## src/rtl/flatten_buffer.sv

```systemverilog
// Captures per-kernel pooled feature maps from parallel lanes and streams
// them out kernel-major over valid/ready; entries are cleared as they drain.
module flatten_buffer #(
  parameter int BitSize            = 32,
  parameter int NumberOfK          = 4,
  parameter int ProcessingElements = 2,
  parameter int MapWidth           = 2
) (
  input  logic                                         clk,
  input  logic                                         res,
  input  logic [NumberOfK-1:0]                         in_valid,
  input  logic [ProcessingElements-1:0][BitSize-1:0]   in_data,
  input  logic                                         in_set_done,
  output logic                                         in_ready,
  output logic                                         out_valid,
  output logic [BitSize-1:0]                           out_data,
  output logic                                         out_last,
  input  logic                                         out_ready,
  output logic                                         err_overflow,
  output logic                                         err_underflow
);

  localparam int MAP_SIZE = MapWidth * MapWidth;
  localparam int DEPTH    = NumberOfK * MAP_SIZE;
  localparam int WCW      = $clog2(MAP_SIZE + 1);
  localparam int PW       = $clog2(DEPTH);

  typedef enum logic [0:0] {
    FILL  = 1'b0,
    DRAIN = 1'b1
  } state_t;

  state_t                   state_r;
  state_t                   state_next_s;
  logic [BitSize-1:0]       mem_r      [DEPTH];
  logic [WCW-1:0]           wc_r       [NumberOfK];
  logic [WCW-1:0]           wc_next_s  [NumberOfK];
  logic [PW-1:0]            wr_addr_s  [NumberOfK];
  logic [PW-1:0]            rd_ptr_r;
  logic [NumberOfK-1:0]     accept_s;
  logic [NumberOfK-1:0]     drop_s;
  logic [ProcessingElements-1:0] lane_taken_s;
  logic                     all_full_s;
  logic                     rd_fire_s;
  logic                     rd_last_s;
  logic                     err_overflow_r;
  logic                     err_underflow_r;

  // Write arbitration: lowest kernel wins its lane; full or losing kernels drop.
  always_comb begin
    lane_taken_s = '0;
    accept_s     = '0;
    drop_s       = '0;
    all_full_s   = 1'b1;
    for (int k = 0; k < NumberOfK; k++) begin
      wc_next_s[k] = wc_r[k];
      wr_addr_s[k] = PW'(k * MAP_SIZE) + PW'(wc_r[k]);
      if (state_r == FILL && in_valid[k] && wc_r[k] < WCW'(MAP_SIZE) &&
          !lane_taken_s[k % ProcessingElements]) begin
        accept_s[k]                           = 1'b1;
        lane_taken_s[k % ProcessingElements]  = 1'b1;
        wc_next_s[k]                          = wc_r[k] + WCW'(1);
      end else begin
        drop_s[k] = in_valid[k];
      end
      if (wc_next_s[k] != WCW'(MAP_SIZE)) begin
        all_full_s = 1'b0;
      end else begin
        all_full_s = all_full_s;
      end
    end
  end

  assign rd_fire_s = (state_r == DRAIN) && out_ready;
  assign rd_last_s = (rd_ptr_r == PW'(DEPTH - 1));

  // State register.
  always_ff @(posedge clk or posedge res) begin
    if (res) begin
      state_r <= FILL;
    end else begin
      state_r <= state_next_s;
    end
  end

  // Next-state logic: completion or set_done ends FILL; last handshake ends DRAIN.
  always_comb begin
    state_next_s = state_r;
    case (state_r)
      FILL: begin
        if (all_full_s || in_set_done) begin
          state_next_s = DRAIN;
        end else begin
          state_next_s = FILL;
        end
      end
      DRAIN: begin
        if (rd_fire_s && rd_last_s) begin
          state_next_s = FILL;
        end else begin
          state_next_s = DRAIN;
        end
      end
      default: state_next_s = FILL;
    endcase
  end

  // Memory, counters, read pointer and sticky error flags.
  always_ff @(posedge clk or posedge res) begin
    if (res) begin
      for (int i = 0; i < DEPTH; i++) begin
        mem_r[i] <= '0;
      end
      for (int k = 0; k < NumberOfK; k++) begin
        wc_r[k] <= '0;
      end
      rd_ptr_r        <= '0;
      err_overflow_r  <= 1'b0;
      err_underflow_r <= 1'b0;
    end else begin
      for (int k = 0; k < NumberOfK; k++) begin
        if (accept_s[k]) begin
          mem_r[wr_addr_s[k]] <= in_data[k % ProcessingElements];
        end
      end
      if (rd_fire_s) begin
        mem_r[rd_ptr_r] <= '0;
      end
      if (rd_fire_s && rd_last_s) begin
        for (int k = 0; k < NumberOfK; k++) begin
          wc_r[k] <= '0;
        end
        rd_ptr_r <= '0;
      end else begin
        for (int k = 0; k < NumberOfK; k++) begin
          wc_r[k] <= wc_next_s[k];
        end
        if (rd_fire_s) begin
          rd_ptr_r <= rd_ptr_r + PW'(1);
        end
      end
      err_overflow_r  <= err_overflow_r | (|drop_s);
      err_underflow_r <= err_underflow_r |
                         ((state_r == FILL) && in_set_done && !all_full_s);
    end
  end

  // Output decode; out_data is forced to zero outside DRAIN.
  always_comb begin
    in_ready      = (state_r == FILL);
    out_valid     = (state_r == DRAIN);
    out_last      = (state_r == DRAIN) && rd_last_s;
    err_overflow  = err_overflow_r;
    err_underflow = err_underflow_r;
    if (state_r == DRAIN) begin
      out_data = mem_r[rd_ptr_r];
    end else begin
      out_data = '0;
    end
  end

endmodule

```

## config.mk

```make
export PLATFORM = asap7
export DESIGN_NAME = flatten_buffer
export DESIGN_NICKNAME = d
export VERILOG_FILES = /design/src/rtl/flatten_buffer.sv
export SDC_FILE = /design/constraint.sdc
export NUM_CORES = 2
export LEC_CHECK = 0
export ABC_AREA = 1
export BUFFER_PORTS_ARGS = -buffer_cell BUFx4_ASAP7_75t_R
export CORE_MARGIN = 2.5
export CORE_UTILIZATION = 44
export CORNER = BC
export DETAILED_ROUTE_END_ITERATION = 12
export HOLD_SLACK_MARGIN = 15.0
export PLACE_DENSITY = 0.66
export SLEW_MARGIN = 20
export SYNTH_ARGS = -nofsm -noshare
export SYNTH_HDL_FRONTEND = slang
export SYNTH_SLANG_ARGS = --single-unit
```

## constraint.sdc

```tcl
# times in ps, capacitances in fF
create_clock -name clk -period 1140 [get_ports clk]
set_input_delay 114 -clock clk [delete_from_list [all_inputs] [get_ports clk]]
set_output_delay 114 -clock clk [all_outputs]
set_load 2 [all_outputs]
```

======== Word-level counts from Yosys, hierarchy flattened ========
Cells that the tools add are included.
W data, S select, Z words.
word-level totals
  flip-flop bits (word level) ............. 531
  bits of input ports ..................... 72
  output and inout port bits .............. 37
  word-level logic and storage cells ...... 132
cells by class
  add/subtract/negate cells ............... 8
  magnitude comparators ................... 14
  equal/unequal tests ..................... 5
  mux-type cells .......................... 45
  bitwise logic cells ..................... 10
  reductions and logical operators ........ 26
operator list
  kind                   count
  $mux W512              5
  $bwmux W512            4
  $demux W32 S4          5
  $and A512 B512 Y512    1
  $not A512 Y512         1
  $mux W32               8
  $bmux W32 S4           1
  $ge A5 B5 Y1 const B   5
  $lt A5 B1 Y1 const B   5
  $logic_and A1 B1 Y1    20
  $not A4 Y5             4
  $mux W1                14
  $add A3 B1 Y3 const B  4
  $lt A3 B3 Y1 const B   4
  $mux W12               1
  $mux W3                4
  $ne A3 B3 Y1 const B   4
  $add A4 B3 Y4 const A  2
  $mux W4                2
  $not A3 Y5             1
  $add A3 B3 Y4 const A  1
  $add A4 B1 Y4 const B  1
  $eq A4 B4 Y1 const B   1
  $reduce_or A4 Y1       1
  other kinds (6)        9

======== Logic depth before layout (Yosys ltp) ========
  word-level depth ........................ 15
  mapped depth ............................ 10

======== Worst setup path before layout ========
Ideal clock, no wire load.
  path type ............................... register to output
  start point ............................. reg rd_ptr_r[0]
  end point ............................... out out_data[0]
  arrival ................................. 188.7 ps
  setup slack ............................. 837.3 ps
  cell stages (with the launch flop) ...... 10
  buffers on the path ..................... 3
  cell sequence ........................... DFFASRHQNx1 -> BUFx2 -> NOR2x1 -> INVx1 -> BUFx3 -> BUFx2 -> OAI22x1 -> OA21x2 -> NOR2x1 -> AOI21x1
on the way
  cells in the longest elaborated chain, start to end .. 5
ends and longest elaborated chain
  what                                          RTL line  text
  start: declaration                            39        logic [PW-1:0] rd_ptr_r;
  start signal: assignment                      139       rd_ptr_r <= rd_ptr_r + PW'(1);
  $not A4 Y5 (not written as such)              156       out_data = mem_r[rd_ptr_r];
  $bmux W32 S4                                  156
  $mux W32 (not written as such) (2 in series)  156
  $mux W32                                      155       if (state_r == DRAIN) begin
  end: declaration                              16        output logic [BitSize-1:0] out_data,
No other way between the ends. The select of a mux whose other input is x is not followed.

======== Final worst setup path ========
  start point ............................. reg rd_ptr_r[0]
  end point ............................... out out_data[14]
The elaborated chain is that of the path after synthesis.

==> results.txt <==
Power per Cell Area = 7983 nW/um2
Min-Delay Path Class = reg -> reg
Vias in the first global route = 24437
Critical-path maximum fanout = 51
Diode count = 0
First-pass GRT wire length = 16.12 mm
Flops & latches, synth = 531
CTS tree = done
Xor-xnor portion of the synthesized cell area = 0.2679%
Drt via density = 8.228
Hpwl dp = 6.934 mm
Clock Pin Slew Worst Setup and Hold Paths = 15 ps
Area share of fa/ha/maj cells after synthesis = 0%
Routed len/inst = 3.047 um
Start point of the critical path = rd_ptr_r[0]$_DFFE_PP0P_
CTS Hold Buffers Added = 0
Simple-gate area share of the yosys netlist = 14.24%
Post-CTS setup buffer count = 0
DP Cell Count = 3607
Worst Path Arrival = 571 ps
Vias = 30212
Layout cell share with drive strength beyond 1 = 28.12%
Fin. Hold Viols = 0
# nets final = 3439
Final cell count without fillers = 3672
Max transition margin = 21.58%
Final Max Tran Viols = 0
Gr usage total = 10.11%
Largest net degree at the start of global routing = 125
# rows = 113
Synth top cells by count = 531 x DFFASRHQNx1, 452 x INVx1, 447 x NAND2x1
M2 Use GR = 25.60%
DRC = 0
Grt M3 use = 18.82%
Lkg Pwr = 215.5 nW
Routability cong. = 0.5736
Clock skew = 8.557 ps
Fin crit period = 684.8 ps
Hold path start = err_underflow$_DFF_PP0_
Port bufs = 108
I/O Pins = 109
Post-route setup TNS = 0 ps
CP startpoint kind = register
Total CTS buffers = 28
Clock Sink Count = 531
Final period util = 60.07%
Initial core utilization = 44.62%
Total iterations of the first detailed-routing run = 5
Post-synth ARST share = 100.0%
Warnings, synthesis = 1
GR peak layer = M2
RSZ-0062 raised after global routing = no
Type of destination of the critical path = output port
Largest family of logic cells by synthesized area = compound AO/OA/AOI/OAI gates
F_max = 1.460 GHz
CTS max path bufs = 3
Initial DRC count = 963
Synthesized-area fraction occupied by ao, oa, aoi and oai cells = 28.31%
Most frequent cell after synthesis = DFFASRHQNx1
Synth top area share = 48.04%
Worst R2R Start = out_valid$_DFF_PP0_
Routed Wire Length = 11.19 mm
Worst skew pair latency = 80 ps
Synth top area cells = DFFASRHQNx1 48%, OA211x2 12%, NAND2x1 9.3%
Antenna Nets Post-Route = 0
Register area share after synthesis = 48.04%
Clock root buffer = BUFx8
Aggregate global routing overflow = 0
Status = completed
Setup-failing EPs final = 0
Core area = 939.1 um2
Layout Area Growth over Synthesis = 10.07%
Gate Count Post-Synth = 2888
Die height = 35.86 um
Full die area = 1286 um2
Die W = 35.86 um
Hold Slack = 36.70 ps
Synth area leader = DFFASRHQNx1
Max-cap check violation count = 0
Synthesized area per cell = 0.1451 um2
Max VDD drop = 2901 uV
Yosys cell types = 33
Tot Pwr = 3.682 mW
H-tree depth = 1
Cell Area, Synth = 419.0 um2
Required @ worst endpoint = 1026 ps
Top FF cell, synth = DFFASRHQNx1
Post-CTS sizing = 0
Critical path class = reg -> out
Slew @ Worst Pin = 250.9 ps
Grt M4 use = 3.882%
==> routing by layer <==
layer	share of wire [%]	routed length, um
M2	37	4114
M3	45	5077
M4	16	1775
M5	2.0	223
M6	0	0
M7	0	0
==> report_power, final <==
| group | switching [mW] | internal [mW] |
|---|---|---|
| Clock | 0.259 | 0.269 |
| Combinational | 0.812 | 0.905 |
| Sequential | 0.269 | 1.17 |
| Total | 1.34 | 2.34 |
==> sequential cells by signal, indices dropped and copies added (netlist names) <==
signal         cells
err_overflow       1
err_underflow      1
mem_r            512
out_valid          1
rd_ptr_r           4
wc_r              12
==> logic make-up after synthesis <==
logic type / count (synthesis)
buffers and inverters: 680
XOR/XNOR: 7
other: 1
AO/OA/AOI/OAI: 1013
AND/OR/NAND/NOR: 656
flip-flops: 531
==> placed cells by master (no fill, tap or decap), types with 5 or more instances in the layout <==
| master | count |
|---|---|
| DFFASRHQNx1 | 531 |
| TIEHIx1 | 531 |
| BUFx4 | 108 |
| AND2x2 | 41 |
| NAND3x1 | 7 |
| AND3x1 | 8 |
| OAI22x1 | 94 |
| INVx1 | 450 |
| NOR2x2 | 10 |
| BUFx2 | 7 |
| XOR2x2 | 6 |
| BUFx12 | 8 |
| INVx5 | 5 |
| BUFx16f | 34 |
| NAND2x1 | 446 |
| AO21x1 | 32 |
| AO22x1 | 162 |
| OAI21x1 | 13 |
| INVx3 | 7 |
| NAND2x2 | 10 |
| OA21x2 | 258 |
| NOR2x1 | 118 |
| BUFx3 | 20 |
| AOI21x1 | 35 |
| OA211x2 | 417 |
==> stage by stage <==
step	util, %	cell area [um2]	setup WS [ps]
6_report	49.12	461.3	455.2
5_1_grt	49.12	461.3	441.0
4_1_cts	48.72	457.6	465.3
3_5_place_dp	47.47	445.8	552.2
3_3_place_gp	47.47	445.8	553.3
2_1_floorplan	-	442.2	3.271
==> worst paths after layout <==
path | slack (ps) | end | cells past startpoint
setup reg to reg | 639 | mem_r[16]$_DFF_PP0_ | 6
setup / recovery | 455 | out_data[14] | 8
hold / removal | 37 | err_underflow$_DFF_PP0_ | 1
max in group asynchronous | 802 | mem_r[285]$_DFF_PP0_ | 5
min in group asynchronous | 58 | mem_r[209]$_DFF_PP0_ | 2
hold reg to reg | 37 | err_underflow$_DFF_PP0_ | 1
==> worst max-delay path: stages (launching register included) <==
cell	delay, ps
DFFASRHQNx1	64
NOR2x1	88
INVx3	113
BUFx3	66
OAI22x1	24
OA21x2	24
NOR2x1	9
AOI21x1	9
BUFx4	27
==> final cells by class <==
class / count / area [um2]
flip-flops and latches: 531 / 201.3
multi-input cells: 1676 / 179.7
tie cells: 531 / 23.23
clock buffers: 42 / 10.63
well taps: 283 / 8.252
repair buffers: 144 / 16.91
clock inverters: 10 / 1.166
fillers: 4802 / 477.8
inverters: 455 / 20.09
(Power assumes the default switching activity.)
